$ cat src/rtl/retire_stage_pkg.sv
// Shared types and width macros for the retire stage.
// Optional feature: define RETIRE_TRACE_EN to add the per-way retire_trace output.
`ifndef SUPERSCALAR_WAYS
`define SUPERSCALAR_WAYS 2
`endif
`ifndef N_ARCH_REGS
`define N_ARCH_REGS 32
`endif
`ifndef N_PHYS_REG_BITS
`define N_PHYS_REG_BITS 6
`endif
`ifndef XLEN
`define XLEN 32
`endif

package retire_stage_pkg;

    localparam int unsigned Ways      = `SUPERSCALAR_WAYS;
    localparam int unsigned NArchRegs = `N_ARCH_REGS;
    localparam int unsigned PhysW     = `N_PHYS_REG_BITS;
    localparam int unsigned Xlen      = `XLEN;
    localparam int unsigned ArchW     = $clog2(NArchRegs);

    typedef struct packed {
        logic             complete;
        logic             precise_state_enable;
        logic             halt;
        logic [Xlen-1:0]  target_pc;
        logic [Xlen-1:0]  NPC;
        logic [ArchW-1:0] ar_idx;
        logic [PhysW-1:0] t_idx;
        logic [PhysW-1:0] told_idx;
        logic [Xlen-1:0]  dest_value;
    } ROB_PACKET;

    typedef struct packed {
        logic             valid;
        logic [PhysW-1:0] pr_idx;
    } FREE_PACKET;

    typedef struct packed {
        logic             valid;
        logic [Xlen-1:0]  NPC;
        logic [ArchW-1:0] ar_idx;
        logic [Xlen-1:0]  dest_value;
    } RETIRE_TRACE_PACKET;

    typedef enum logic [1:0] {
        StRun,
        StFlush,
        StHalted
    } RETIRE_STATE;

endpackage

$ cat src/rtl/retire_stage_if.sv
// Bundle of retire-stage signals; master is the retire stage, slave is the ROB/consumer side.
// retire_trace exists only when RETIRE_TRACE_EN is defined.
interface retire_stage_if;
    import retire_stage_pkg::*;

    ROB_PACKET  [Ways-1:0]                 rob_retire_in;
    FREE_PACKET [Ways-1:0]                 free_out;
    logic       [NArchRegs-1:0][PhysW-1:0] arch_map_out;
    logic                                  flush;
    logic       [Xlen-1:0]                 flush_pc;
    logic                                  halted;
    logic       [63:0]                     retire_cnt;
`ifdef RETIRE_TRACE_EN
    RETIRE_TRACE_PACKET [Ways-1:0]         retire_trace;
`endif

    modport master (
`ifdef RETIRE_TRACE_EN
        output retire_trace,
`endif
        input  rob_retire_in,
        output free_out,
        output arch_map_out,
        output flush,
        output flush_pc,
        output halted,
        output retire_cnt
    );

    modport slave (
`ifdef RETIRE_TRACE_EN
        input  retire_trace,
`endif
        output rob_retire_in,
        input  free_out,
        input  arch_map_out,
        input  flush,
        input  flush_pc,
        input  halted,
        input  retire_cnt
    );

endinterface

$ cat src/rtl/retire_arch_map.sv
// Architectural map table with ordered per-way write ports; higher way index wins on conflict.
// Register 0 is hardwired to physical 0 and never written.
module retire_arch_map
    import retire_stage_pkg::*;
(
    input  logic                                 clk_i,
    input  logic                                 rst_i,
    input  logic [Ways-1:0]                      we_i,
    input  logic [Ways-1:0][ArchW-1:0]           waddr_i,
    input  logic [Ways-1:0][PhysW-1:0]           wdata_i,
    output logic [NArchRegs-1:0][PhysW-1:0]      map_o
);

    logic [NArchRegs-1:0][PhysW-1:0] map_q, map_d;

    always_comb begin
        map_d = map_q;
        for (int i = 0; i < Ways; i++) begin
            if (we_i[i] && (waddr_i[i] != '0)) begin
                map_d[waddr_i[i]] = wdata_i[i];
            end
        end
    end

    always_ff @(posedge clk_i) begin
        if (rst_i) begin
            for (int r = 0; r < NArchRegs; r++) begin
                map_q[r] <= PhysW'(r);
            end
        end else begin
            map_q <= map_d;
        end
    end

    assign map_o = map_q;

endmodule

$ cat src/rtl/retire_stage.sv
// Retire stage: in-order retire selection, RUN/FLUSH/HALTED control, free-list return, counter.
// Define RETIRE_TRACE_EN to add the registered retire_trace output.
module retire_stage
    import retire_stage_pkg::*;
(
    input logic            clock,
    input logic            reset,
    retire_stage_if.master bus
);

    RETIRE_STATE                state_q, state_d;
    logic [Ways-1:0]            retire;
    logic                       blocked;
    logic                       halt_hit, flush_hit;
    logic [Xlen-1:0]            trigger_pc;
    logic [Xlen-1:0]            flush_pc_q, flush_pc_d;
    logic [63:0]                retire_cnt_q, retire_cnt_d;
    FREE_PACKET [Ways-1:0]      free_q, free_d;
    logic [Ways-1:0]            map_we;
    logic [Ways-1:0][ArchW-1:0] map_waddr;
    logic [Ways-1:0][PhysW-1:0] map_wdata;

    // A flush or halt at way j stops every younger way, whether or not way j itself completes.
    always_comb begin
        retire     = '0;
        blocked    = 1'b0;
        halt_hit   = 1'b0;
        flush_hit  = 1'b0;
        trigger_pc = '0;
        for (int i = 0; i < Ways; i++) begin
            retire[i] = bus.rob_retire_in[i].complete && (state_q == StRun) && !blocked;
            if (retire[i] && bus.rob_retire_in[i].halt) begin
                halt_hit = 1'b1;
            end else if (retire[i] && bus.rob_retire_in[i].precise_state_enable) begin
                flush_hit  = 1'b1;
                trigger_pc = bus.rob_retire_in[i].target_pc;
            end
            if (bus.rob_retire_in[i].precise_state_enable || bus.rob_retire_in[i].halt) begin
                blocked = 1'b1;
            end
        end
    end

    always_comb begin
        state_d = state_q;
        case (state_q)
            StRun: begin
                if (halt_hit) begin
                    state_d = StHalted;
                end else if (flush_hit) begin
                    state_d = StFlush;
                end
            end
            StFlush:  state_d = StRun;
            StHalted: state_d = StHalted;
            default:  state_d = StRun;
        endcase
    end

    always_comb begin
        flush_pc_d   = flush_hit ? trigger_pc : '0;
        retire_cnt_d = retire_cnt_q;
        free_d       = '0;
        map_we       = '0;
        map_waddr    = '0;
        map_wdata    = '0;
        for (int i = 0; i < Ways; i++) begin
            map_waddr[i] = bus.rob_retire_in[i].ar_idx;
            map_wdata[i] = bus.rob_retire_in[i].t_idx;
            if (retire[i]) begin
                retire_cnt_d = retire_cnt_d + 64'd1;
                if (bus.rob_retire_in[i].ar_idx != '0) begin
                    map_we[i]        = 1'b1;
                    free_d[i].valid  = 1'b1;
                    free_d[i].pr_idx = bus.rob_retire_in[i].told_idx;
                end
            end
        end
    end

    always_ff @(posedge clock) begin
        if (reset) begin
            state_q      <= StRun;
            flush_pc_q   <= '0;
            retire_cnt_q <= '0;
            free_q       <= '0;
        end else begin
            state_q      <= state_d;
            flush_pc_q   <= flush_pc_d;
            retire_cnt_q <= retire_cnt_d;
            free_q       <= free_d;
        end
    end

    retire_arch_map u_arch_map (
        .clk_i   (clock),
        .rst_i   (reset),
        .we_i    (map_we),
        .waddr_i (map_waddr),
        .wdata_i (map_wdata),
        .map_o   (bus.arch_map_out)
    );

`ifdef RETIRE_TRACE_EN
    RETIRE_TRACE_PACKET [Ways-1:0] trace_q, trace_d;

    always_comb begin
        trace_d = '0;
        for (int i = 0; i < Ways; i++) begin
            trace_d[i].valid      = retire[i];
            trace_d[i].NPC        = bus.rob_retire_in[i].NPC;
            trace_d[i].ar_idx     = bus.rob_retire_in[i].ar_idx;
            trace_d[i].dest_value = bus.rob_retire_in[i].dest_value;
        end
    end

    always_ff @(posedge clock) begin
        if (reset) begin
            trace_q <= '0;
        end else begin
            trace_q <= trace_d;
        end
    end

    assign bus.retire_trace = trace_q;
`else
    // Trace-only packet fields have no consumer in this build.
    logic unused_trace_fields;
    always_comb begin
        unused_trace_fields = 1'b0;
        for (int i = 0; i < Ways; i++) begin
            unused_trace_fields = unused_trace_fields ^
                (^{bus.rob_retire_in[i].NPC, bus.rob_retire_in[i].dest_value});
        end
    end
`endif

    assign bus.free_out   = free_q;
    assign bus.flush      = (state_q == StFlush);
    assign bus.flush_pc   = flush_pc_q;
    assign bus.halted     = (state_q == StHalted);
    assign bus.retire_cnt = retire_cnt_q;

endmodule

$ cat src/flat_wrapper.sv
// flat-port wrapper written by rule: the top's interface ports become plain ports
module retire_stage_flat import retire_stage_pkg::*;
  (clock, reset, bus_rob_retire_in, bus_free_out, bus_arch_map_out, bus_flush, bus_flush_pc, bus_halted, bus_retire_cnt);
  retire_stage_if bus_i ();
  input logic clock;
  input logic reset;
  input wire logic [$bits(bus_i.rob_retire_in)-1:0] bus_rob_retire_in;
  output wire logic [$bits(bus_i.free_out)-1:0] bus_free_out;
  output wire logic [$bits(bus_i.arch_map_out)-1:0] bus_arch_map_out;
  output wire logic [$bits(bus_i.flush)-1:0] bus_flush;
  output wire logic [$bits(bus_i.flush_pc)-1:0] bus_flush_pc;
  output wire logic [$bits(bus_i.halted)-1:0] bus_halted;
  output wire logic [$bits(bus_i.retire_cnt)-1:0] bus_retire_cnt;
  assign bus_i.rob_retire_in = bus_rob_retire_in;
  assign bus_free_out = bus_i.free_out;
  assign bus_arch_map_out = bus_i.arch_map_out;
  assign bus_flush = bus_i.flush;
  assign bus_flush_pc = bus_i.flush_pc;
  assign bus_halted = bus_i.halted;
  assign bus_retire_cnt = bus_i.retire_cnt;
  retire_stage u_core (.clock(clock), .reset(reset), .bus(bus_i));
endmodule
$ cat config.mk
export PLATFORM = ihp-sg13g2
export DESIGN_NAME = retire_stage_flat
export DESIGN_NICKNAME = d
export VERILOG_FILES = /design/src/rtl/retire_stage_pkg.sv /design/src/rtl/retire_stage_if.sv /design/src/rtl/retire_arch_map.sv /design/src/rtl/retire_stage.sv /design/src/flat_wrapper.sv
export SDC_FILE = /design/constraint.sdc
export NUM_CORES = 1
export LEC_CHECK = 0
export BUFFER_PORTS_ARGS = -buffer_cell sg13g2_buf_2
export CAP_MARGIN = 20
export CORE_MARGIN = 17
export CORE_UTILIZATION = 49
export CTS_BUF_LIST = sg13g2_buf_4
export DETAILED_ROUTE_END_ITERATION = 6
export GPL_TIMING_DRIVEN = 1
export PLACE_DENSITY = 0.77
export SETUP_SLACK_MARGIN = 0.05
export SYNTH_ARGS = -nofsm -noshare
export SYNTH_HDL_FRONTEND = slang
export SYNTH_HIERARCHICAL = 1
export SYNTH_SLANG_ARGS = --single-unit
$ cat constraint.sdc
create_clock -name clock -period 2.05 [get_ports clock]
set_input_delay 0 -clock clock [delete_from_list [all_inputs] [get_ports clock]]
set_output_delay 0 -clock clock [all_outputs]
set_load 0.01 [all_outputs]
# Yosys cells after proc, flatten, opt, wreduce, memory -nomap -nowiden
# Cells that the tools add are included.
# totals
reg_bits	304
in_bits	234
# classes
addsub	2
magnitude_cmp	4
bitwise	5
muxes	30
n_eq_ne	3
reduce_logical	21
# op_table
cell	n
bitwise mux 192 bit	2
two-way mux 192 bit	2
adder 64 x 1 -> 64 bit (second input constant)	2
two-way mux 32 bit	4
two-way mux 64 bit	2
demux 6 bit (select 5 bit)	2
two-way mux 7 bit	2
less-than comparator 5 x 6 -> 1 bit (second input constant)	2
two-way mux 6 bit	2
logical AND 1 bit	11
two-way mux 1 bit	11
>= comparator 5 x 1 -> 1 bit (second input constant)	2
nonzero test 5 bit	2
OR reduction 2 bit	3
OR reduction 3 bit	2
inverter 1 bit	5
two-way mux 2 bit	2
one-hot mux 2 bit (2 select lines)	1
!= test 3 x 1 -> 1 bit (second input constant)	1
equality test 2 x 1 -> 1 bit (second input constant)	1
equality test 2 bit (second input constant)	1
zero test 2 bit	1
zero test 1 bit	1
logical OR 1 bit	1

# Longest topological paths before layout
# Gate-level depths: netlist of the first run.
# depth
ltp_word	10
mapped_depth	13
depth_no_buf	9

# By module
# The synthesis of the first run kept the hierarchy.
# modules_own_cells
module	cells_each	area_each_um2	seq_area_each_um2	instances
retire_arch_map	1166	18844.2	9111.9	1
retire_stage	707	11425.8	5486.7	1

# Worst setup path before layout of the first run
# No wires, ideal clock.
# synth_timing
kind	register to register
start	register u_core.retire_cnt_q[5], in the netlist u_core/bus.retire_cnt[5]
end	register u_core.retire_cnt_q[57], in the netlist u_core/bus.retire_cnt[57]
synth_period_minus_slack_ps	2028
setup_slack_ps	22
t_arrival_ps	1902
setup_time_ps	126
path_stages_with_launch	14
cell_sequence	dfrbpq_1 -> buf_8 -> and4_1 -> buf_4 -> and4_1 -> buf_2 -> and4_1 -> buf_2 -> nand3_1 -> a221oi_1 -> nand4_1 -> o21ai_1 -> nand3b_1 -> a21oi_1
# synth_between
elab_chain_len	4
# synth_rtl
element	line	rtl
start: declaration	retire_stage.sv:17	logic [63:0] retire_cnt_q, retire_cnt_d;
start signal: assignment	retire_stage.sv:90	retire_cnt_q <= retire_cnt_d;
adder 64 x 1 -> 64 bit	retire_stage.sv:71	retire_cnt_d = retire_cnt_d + 64'd1;
two-way mux 64 bit (*)	retire_stage.sv:70	if (retire[i]) begin
adder 64 x 1 -> 64 bit	retire_stage.sv:71	
two-way mux 64 bit (*)	retire_stage.sv:70	
# Every way passes the cells marked *; elsewhere a longest branch is shown, timed or not.
# A chain may end at the register's enable or synchronous reset.

# Final worst setup path of the first run
# layout_timing
start	register u_core.retire_cnt_q[27], in the netlist u_core/bus.retire_cnt[27]
end	register u_core.retire_cnt_q[50], in the netlist u_core/bus.retire_cnt[50]
# Same word-level chain as after synthesis.

==> flow_metrics.tcl, run 1 <==
set metrics [dict create \
    ys_seq_area_frac 0.482 \
    min_from "bus_rob_retire_in[162]" \
    synthTopCellsByArea "dfrbpq_1 (48%), a21oi_1 (7.0%), a22oi_1 (6.5%)" \
    end_kind "flip-flop" \
    ys_types 37 \
    root_buffer "buf_4" \
    violations "setup timing" \
    clockBufferDepth 3 \
    routed_via_density 6.46 \
    status "finished, violations left" \
    path_max_fanout 5 \
    ys_seq_elements 298 \
    hold_path_class "in -> reg" \
    final-max-slew-violation-count 0 \
    grt_util_all_layers 0.148 \
    layout_worst_path_cycle_share 1.05 \
    rows 65 \
    yosysTopAreaCell "dfrbpq_1" \
    drive_gt1_frac 0.222 \
    start_kind "flip-flop" \
    required_ps 2340 \
    slew_headroom 0.830 \
    placed_cells 2662 \
    ant_nets 0 \
    cts_tree "done" \
    die_area_sq_um 79800 \
    clkSinkCount 298 \
    synth_top_flop_cell "dfrbpq_1" \
    power_density_nw_per_um2 287 \
    rsz0062_at_grt "true" \
    grt_pass1_vias 17500 \
    grt_first_pass_wirelength_um 136000 \
    syn_area_sq_um 30300 \
    synth_top_area_share 0.482 \
    criticalPathCategory "reg -> reg" \
    nNetsFinal 3118 \
    dr.pass1.iters 5 \
    dpl.hpwl_um 73000 \
    drt_iter0_markers 1469 \
    wl_per_cell_um 32.4 \
    hold_end "u_core/u_arch_map/map_o[19]" \
    num_io_pins 538 \
    fp.dieH_um 283 \
    maxCapViolCount 0 \
    fanout_violations 0 \
    layout.cells.non_filler 2919 \
    grt_max_degree 9 \
    max_freq_mhz 465 \
    gp_congestion 0.566 \
    n_antenna_cell 0 \
    avgSynthCellArea_sq_um 16.2 \
    nWellTaps 0 \
    cts_buffers 64 \
    ff2ff_path_depth 13 \
    initial_core_util 0.497 \
    cpMaxStageDelayCell "or4_1" \
    skew_ps 28.0 \
    r2r_end "u_core/bus.retire_cnt[50]" \
    peakVddDrop_mv 4.44 \
    r2r-start "u_core/bus.retire_cnt[27]" \
    worst_pin_slew_ps 426 \
    finalSetupViolCount 6 \
    grt-ovfl-total 0 \
    fin_crit_ps 2150 \
    area_growth_pct 31.2 \
    fp.coreArea_sq_um 61000 \
    die_w_um 283 \
    clk_pin_slew_ps 50 \
    drc 0 \
    detailroute.via_count 18900 \
    synth_cells 1873 \
    hold_depth 4 \
    drt-total-wl_um 94600 \
    h-tree-depth 3 \
    critical_path.most_common_cell "buf_2" \
    r2r_slack_ps -100 \
    power.total_w 0.0114 \
    slowest_delay_ps 280 \
    leakage_nw 1560 \
    hold_viol_final 0 \
    worstPathCellList "nand4_1, buf_2, nor4_2, buf_2, nand3_1, xnor2_1, nand4_1, buf_2, or4_1, buf_1, nor4_2, xnor2_1, nor2_1" \
    finalWorstSetupSlack_ps -99.4 \
    insertion_delay_ps 410 \
    numPortBuffers 403 \
    critPathArrivalTime_ps 2440 \
    antenna_found_initial 0 \
    ys_warn_count 5 \
]
[report_power, final]
| part | switching [W] | internal [W] |
|---|---|---|
| Sequential | 0.0000239 | 0.00769 |
| Clock | 0.00153 | 0.00124 |
| Combinational | 0.000577 | 0.000320 |
[cells in the final DEF, fill, tap and decap left out, types with 11 or more instances in the layout]
cell type	count
nand2_1	45
inv_1	58
nand2b_1	13
buf_2	448
tiehi	298
xnor2_1	59
inv_2	11
nand3_1	82
a21oi_1	227
nor4_1	120
buf_4	79
nor2_1	149
and4_1	11
nor3_1	19
nor3_2	22
xor2_1	21
dfrbpq_1	296
nor2b_1	21
o21ai_1	118
buf_1	320
dlygate4sd3_1	91
and2_1	49
a22oi_1	181
nand4_1	39
nor4_2	16
nor2_2	27
[stage by stage]
step	TNS, ps	hold slack (ps)	setup WS [ps]	utilization	instance area [sq um]
final	-474	17.1	-99.4	0.651	39700
after global routing	-1910	0.431	-212	0.651	39700
after CTS	-36.9	0.0400	-21.8	0.639	39000
after detailed placement	-266	151	-98.2	0.592	36100
after global placement	-163	151	-81.7	0.592	36100
after floorplan	0	86.5	33.5	-	32500
[flip-flops by register name (all words and copies together) (netlist names)]
name,cells
u_core/bus.flush_pc,32
u_core/bus.free_out,14
u_core/bus.retire_cnt,64
u_core/state_q,2
u_core/u_arch_map/map_o,186
[critical path, delay by kind of cell (launching register included)]
family	cells	cell delay [ps]
flip-flops	1	230
buffers and inverters	4	480
XOR/XNOR	2	300
AND/OR/NAND/NOR	7	1010
[cell usage after synthesis, types with 28 or more instances]
library cell	count
o21ai_1	118
nor2_1	153
xnor2_1	59
a22oi_1	181
buf_2	90
nand2_1	49
buf_4	39
nand3_1	82
dfrbpq_1	298
and2_1	51
nor4_1	132
buf_1	89
nor3_1	28
a21oi_1	233
inv_1	36
nand4_1	39
[layer usage]
layer | routed length [um] | global-route usage | vias to the layer above
Metal1 | - | - | 8761
Metal2 | 45800 | 0.373 | 8777
Metal3 | 38400 | 0.216 | 1274
Metal4 | 10000 | 0.0212 | 40
Metal5 | 324 | 0 | -
[cell type report]
class	instances	area, sq um
Clock buffer	65	943
Clock inverter	36	232
Fill cell	3063	21300
Inverter	36	196
Multi-Input combinational cell	1301	13300
Sequential cell	298	14600
Tie cell	304	2210
Timing Repair Buffer	879	8220
[worst max path at each step]
stage / start / slack, ps / cells after the start / end
6_report: u_core/bus.retire_cnt[27] / -100 / 13 / u_core/bus.retire_cnt[50]
5_1_grt: u_core/bus.retire_cnt[30] / -210 / 12 / u_core/bus.retire_cnt[57]
4_1_cts: u_core/bus.retire_cnt[1] / -20 / 11 / u_core/bus.retire_cnt[59]
3_5_place_dp: u_core/bus.retire_cnt[23] / -100 / 11 / u_core/bus.retire_cnt[58]
3_3_place_gp: u_core/bus.retire_cnt[1] / -80 / 12 / u_core/bus.retire_cnt[58]
2_1_floorplan: u_core/bus.retire_cnt[5] / 30 / 12 / u_core/bus.retire_cnt[50]
[repair_timing]
item                                    in CTS  in global routing
pin swaps                                   12                 59
endpoints found under the setup margin      67                192
endpoints found under the hold margin       87                  2
gates resized for setup                     21                 55
hold buffers                                90                  1
setup buffers                               10                 55
[cells by family after synthesis]
logic type                synth area share
buffers and inverters               0.0867
muxes                              0.00240
DFF                                  0.482
AOI/OAI and AO/OA                    0.176
xor gates and xnor gates            0.0384
and+or+nand+nor                      0.213
other                             0.000719
Power figures use the tool's default switching activity.
==> inputs of run 2 (changes only) <==
- CORE_MARGIN: 17 -> not set
==> run 2 against run 1 <==
The flow still finishes with violations (setup timing). Sequential share of layout area decreased by 0.17 points. Setup slack improved by 43 ps. Clock power about the same. Global-route usage decreased by 0.20 points. Register-to-register slack improved by 40 ps. Worst hold slack improved by 17 ps. Critical endpoint is now u_core/bus.retire_cnt[42].
==> flow_metrics.tcl, run 2 (synthesis results as in run 1) <==
set metrics [dict create \
    dpl.hpwl_um 73400 \
    hold_slack_ps 34.1 \
    required_ps 2330 \
    layout.cells.non_filler 2945 \
    routed_via_density 6.46 \
    violations "setup timing" \
    clkSinkCount 298 \
    drt-total-wl_um 94800 \
    maxCapViolCount 0 \
    slew_headroom 0.793 \
    final-max-slew-violation-count 0 \
    layout_worst_path_cycle_share 1.03 \
    initial_core_util 0.497 \
    status "finished, violations left" \
    drive_gt1_frac 0.220 \
    pre_cts_slack_ps -35.8 \
    insertion_delay_ps 420 \
    fin_area_sq_um 39900 \
    placed_cells 2681 \
    hold_path_class "in -> reg" \
    fin_crit_ps 2110 \
    wl_per_cell_um 32.2 \
    ant_nets 0 \
    antenna_found_initial 0 \
    numPortBuffers 403 \
    finalWorstSetupSlack_ps -56.8 \
    drc 0 \
    path_max_fanout 5 \
    clk_pin_slew_ps 50 \
    fp.dieH_um 284 \
    nWellTaps 0 \
    power_density_nw_per_um2 285 \
    num_io_pins 538 \
    clockBufferDepth 3 \
    dr.pass1.iters 5 \
    root_buffer "buf_4" \
    detailroute.via_count 19000 \
    rsz0062_at_grt "true" \
    start_kind "flip-flop" \
    layout.cells.most_common "buf_2" \
    fp.coreArea_sq_um 61000 \
    fanout_violations 0 \
    peakVddDrop_mv 5.49 \
    skew_ps 26.3 \
    gp_congestion 0.590 \
    dpl-instance-area_sq_um 36300 \
    grt_util_all_layers 0.146 \
    criticalPathCategory "reg -> reg" \
    finalSetupViolCount 3 \
    die_w_um 284 \
    grt-ovfl-total 0 \
    nNetsFinal 3144 \
    cts_tree "done" \
    h-tree-depth 3 \
    n_antenna_cell 0 \
    critPathArrivalTime_ps 2390 \
    cts_buffers 64 \
    grt_max_degree 9 \
    layout_common_cells "buf_2 (450), buf_1 (344), tiehi (298)" \
    die_area_sq_um 80400 \
    hold_viol_final 0 \
    grt_pass1_vias 17500 \
    largest_reg_flops 186 \
    nFillCells 3017 \
    worst_pin_slew_ps 519 \
    max_freq_mhz 475 \
    rows 65 \
    area_growth_pct 31.9 \
    end_kind "flip-flop" \
    drt_iter0_markers 1971 \
    leakage_nw 1550 \
    grt_first_pass_wirelength_um 135000 \
]
-- run 2: changes by cell type in the layout (fill, tap and decap cells not counted), moves of 4 or more --
cell,change
a21oi_2,+7
dfrbpq_2,+4
inv_2,-5
dfrbpq_1,-4
a21oi_1,-7
buf_1,+24
-- run 2: final timing paths --
kind | end | cells after the start | slack [ps] | startpoint
max reg2reg | u_core/bus.retire_cnt[42] | 12 | -60 | u_core/bus.retire_cnt[33]
max | u_core/bus.retire_cnt[42] | 12 | -60 | u_core/bus.retire_cnt[33]
min | u_core/u_arch_map/map_o[117] | 5 | 30 | bus_rob_retire_in[41]
min reg2reg | u_core/u_arch_map/map_o[67] | 2 | 340 | u_core/u_arch_map/map_o[67]
-- run 2: area by class of cell --
cell class,instances,area [sq um],share of cell area
clock buffers,65,943,0.0236
clock inverters,36,234,0.00586
inverters,36,196,0.00491
multi-input cells,1301,13300,0.333
flip-flops and latches,298,14600,0.366
tie cells,304,2210,0.0553
repair buffers,905,8420,0.211
-- run 2: worst max-delay path, stage by stage (launching register included) --
cell and delay [ps]:
dfrbpq_1 260, nand3_1 150, nor4_2 220, buf_2 140, buf_1 70, buf_1 80, nand4_1 130, xor2_1 140
or3_1 190, nor4_2 140, a22oi_1 180, or3_1 210, a21oi_2 80
-- run 2: repair_timing --
item                                    in CTS  in global routing
setup buffers                                9                 62
hold buffers                                93                  0
endpoints found under the setup margin      19                231
hold endpoints to repair                    84                  0
gates resized for setup                      7                 78
pin swaps                                   11                 67
gates cloned                                 0                  0
-- run 2: report_power, final --
part	internal [W]	switching (W)
Sequential	0.00769	0.0000232
Clock	0.00124	0.00153
Combinational	0.000319	0.000572
Total	0.00925	0.00213
-- run 2: per-layer routing --
layer	wire length, um	GRT usage	part of all wire	vias up
Metal5	60	0	0.00063	-
Metal4	8990	0.0143	0.095	14
Metal3	39100	0.213	0.41	1296
Metal2	46700	0.375	0.49	8891
Metal1	-	-	-	8818
-- run 2: stage by stage --
step                 util  TNS [ps]  total power, W
finish              0.655     -81.2          0.0114
global placement    0.595         0         0.00853
detailed placement  0.595     -84.6         0.00855
global route        0.655     -1240          0.0117
floorplan               -         0         0.00828
CTS                 0.641         0          0.0113
==> inputs of run 3 (changes only) <==
- PLACE_DENSITY: 0.77 -> 0.76
- SETUP_SLACK_MARGIN: 0.05 -> 0.1
- SYNTH_HIERARCHICAL: 1 -> not set
==> run 3 against run 2 <==
The flow still finishes with violations (setup timing). Sequential power hardly changed. Combinational power is 11% lower. Area after synthesis is 3.2% higher. Worst hold slack better by 12 ps. Highest routed layer unchanged.
==> flow_metrics.tcl, run 3 <==
set metrics [dict create \
    layout_worst_path_cycle_share 1.08 \
    worst_pin_slew_ps 422 \
    grt-ovfl-total 0 \
    largest_reg_flops 186 \
    cts_tree "done" \
    dr.pass1.iters 5 \
    fin_area_sq_um 40700 \
    clk_pin_slew_ps 60 \
    violations "setup timing" \
    grt_max_degree 9 \
    leakage_nw 1620 \
    fin_crit_ps 2220 \
    routed_via_density 5.70 \
    area_growth_pct 30.2 \
    synth_top_flop_cell "dfrbpq_1" \
    cpMaxStageDelayCell "dfrbpq_2" \
    gp_congestion 0.600 \
    yosys-top-cells-count "nor2_1 (330), dfrbpq_1 (298), buf_1 (259), nand2b_1 (178), mux2_1 (171)" \
    rows 66 \
    ys_seq_area_frac 0.467 \
    finalSetupViolCount 24 \
    die_area_sq_um 82700 \
    rsz0062_at_grt "true" \
    antenna_found_initial 0 \
    ff2ff_path_depth 18 \
    clkSinkCount 298 \
    peakVddDrop_mv 11.1 \
    multi_input_area_sq_um 14500 \
    avgSynthCellArea_sq_um 15.6 \
    hold_end "u_core.u_arch_map.map_o[119]" \
    fp.dieH_um 288 \
    dpl-instance-area_sq_um 37100 \
    num_io_pins 538 \
    clockBufferDepth 3 \
    fp.coreArea_sq_um 62900 \
    ys_seq_elements 298 \
    start_kind "flip-flop" \
    end_kind "flip-flop" \
    dpl.hpwl_um 65000 \
    die_w_um 288 \
    synthTopCellsByArea "dfrbpq_1 (47%), mux2_1 (9.9%), nor2_1 (7.7%)" \
    seq_area_sq_um 14600 \
    fin_util 0.647 \
    synth_most_common_cell "nor2_1" \
    critPathArrivalTime_ps 2540 \
    nFillCells 3171 \
    power.total_w 0.0113 \
    pre_cts_slack_ps -130 \
    nNetsFinal 3174 \
    worstPathCellList "and4_1, nand4_1, buf_2, nor3_2, buf_8, nand3_1, buf_1, buf_1, buf_1, buf_2, buf_1, buf_1, buf_1, buf_2, nor3_2, a21o_1, nand4_1, mux2_1" \
    max_freq_mhz 450 \
    drt-total-wl_um 86400 \
    hold_viol_final 0 \
    synth_cells 2005 \
    min_from "bus_rob_retire_in[162]" \
    numPortBuffers 403 \
    synth_top_area_share 0.467 \
    layout.cells.most_common "buf_2" \
    final-max-slew-violation-count 0 \
    drc 0 \
    grt_pass1_vias 16600 \
    ys_types 36 \
    drive_gt1_frac 0.200 \
    path_max_fanout 4 \
    skew_ps 21.2 \
    grt_first_pass_wirelength_um 126000 \
    detailroute.via_count 17000 \
    drt_iter0_markers 1431 \
    required_ps 2370 \
    maxCapViolCount 0 \
    r2r_end "u_core.bus.retire_cnt[41]" \
    insertion_delay_ps 430 \
    hold_depth 6 \
    nWellTaps 0 \
    ys_warn_count 1 \
    yosysTopAreaCell "dfrbpq_1" \
    cts_buffers 63 \
    layout_common_cells "buf_2 (430), buf_1 (320), nor2_1 (319)" \
    finalWorstSetupSlack_ps -173 \
    n_antenna_cell 0 \
    slowest_delay_ps 190 \
    grt_util_all_layers 0.131 \
    slew_headroom 0.832 \
    r2r-start "u_core.bus.retire_cnt[15]" \
    status "finished, violations left" \
    r2r_slack_ps -170 \
    power_density_nw_per_um2 278 \
    ant_nets 0 \
    root_buffer "buf_4" \
    h-tree-depth 3 \
    criticalPathCategory "reg -> reg" \
    syn_area_sq_um 31200 \
    wl_per_cell_um 29.0 \
    hold_path_class "in -> reg" \
    initial_core_util 0.497 \
    fanout_violations 0 \
    critical_path.most_common_cell "buf_1" \
]
-- run 3: critical path: cells and delay by family (launching register included) --
family	cells	cell delay [ps]
AOI/OAI and AO/OA	1	90
buffers and inverters	10	840
DFF	1	190
muxes	1	180
and+or+nand+nor	6	840
-- run 3: cell type report --
class,count,area share
tie cells,304,0.0542
inverters,24,0.00321
flip-flops and latches,298,0.359
multi-input cells,1394,0.358
repair buffers,855,0.195
clock buffers,65,0.0232
clock inverters,43,0.00714
-- run 3: how the worst max path moves through the flow --
stage                                    startpoint                   endpoint  slack [ps]  depth (start not counted)
after floorplan           u_core.bus.retire_cnt[15]  u_core.bus.retire_cnt[61]         -30                         14
after global placement     u_core.bus.retire_cnt[1]  u_core.bus.retire_cnt[35]         0.9                         11
after detailed placement  u_core.bus.retire_cnt[14]  u_core.bus.retire_cnt[63]        -130                         10
after CTS                  u_core.bus.retire_cnt[3]  u_core.bus.retire_cnt[52]          20                         13
after global routing      u_core.bus.retire_cnt[16]  u_core.bus.retire_cnt[41]        -320                         18
final                     u_core.bus.retire_cnt[15]  u_core.bus.retire_cnt[41]        -170                         18
-- run 3: stage by stage --
stage | hold WS, ps | cells | TNS, ps
floorplan | 86.5 | 2307 | -77.9
global placement | 151 | 2720 | 0
detailed placement | 150 | 2720 | -1170
CTS | 14.4 | 2953 | 0
global route | 31.9 | 2983 | -6310
finish | 46.3 | 2983 | -1850
-- run 3: routing by layer --
layer	track usage	routed length, um	up-vias	share of wire
Metal1	-	-	8478	-
Metal2	0.326	44300	7861	0.51
Metal3	0.203	37100	666	0.43
Metal4	0.00914	5020	4	0.058
Metal5	0	29	-	0.00034
-- run 3: cells by family (layout without fill, tap and decap cells) --
logic type / after synthesis / in the layout / share of synthesized area
XOR/XNOR: 60 / 60 / 0.0279
AO/OA/AOI/OAI: 245 / 245 / 0.0742
other: 2 / 304 / 0.000465
flip-flops: 298 / 298 / 0.467
AND/OR/NAND/NOR: 916 / 916 / 0.253
multiplexers: 173 / 173 / 0.101
buffers and inverters: 311 / 987 / 0.0766
-- run 3: power breakdown --
part           switching [W]  internal (W)  total (W)
Clock                0.00156       0.00126    0.00282
Sequential         0.0000292       0.00768    0.00771
Combinational       0.000447      0.000345   0.000792
-- run 3: what timing repair did --
| action | 4_1_cts | 5_1_grt |
|---|---|---|
| pin swaps | 28 | 30 |
| gates resized for setup | 30 | 40 |
| setup buffers | 29 | 30 |
| setup endpoints to repair | 33 | 110 |
| hold buffers | 96 | 0 |
| hold endpoints to repair | 124 | 0 |
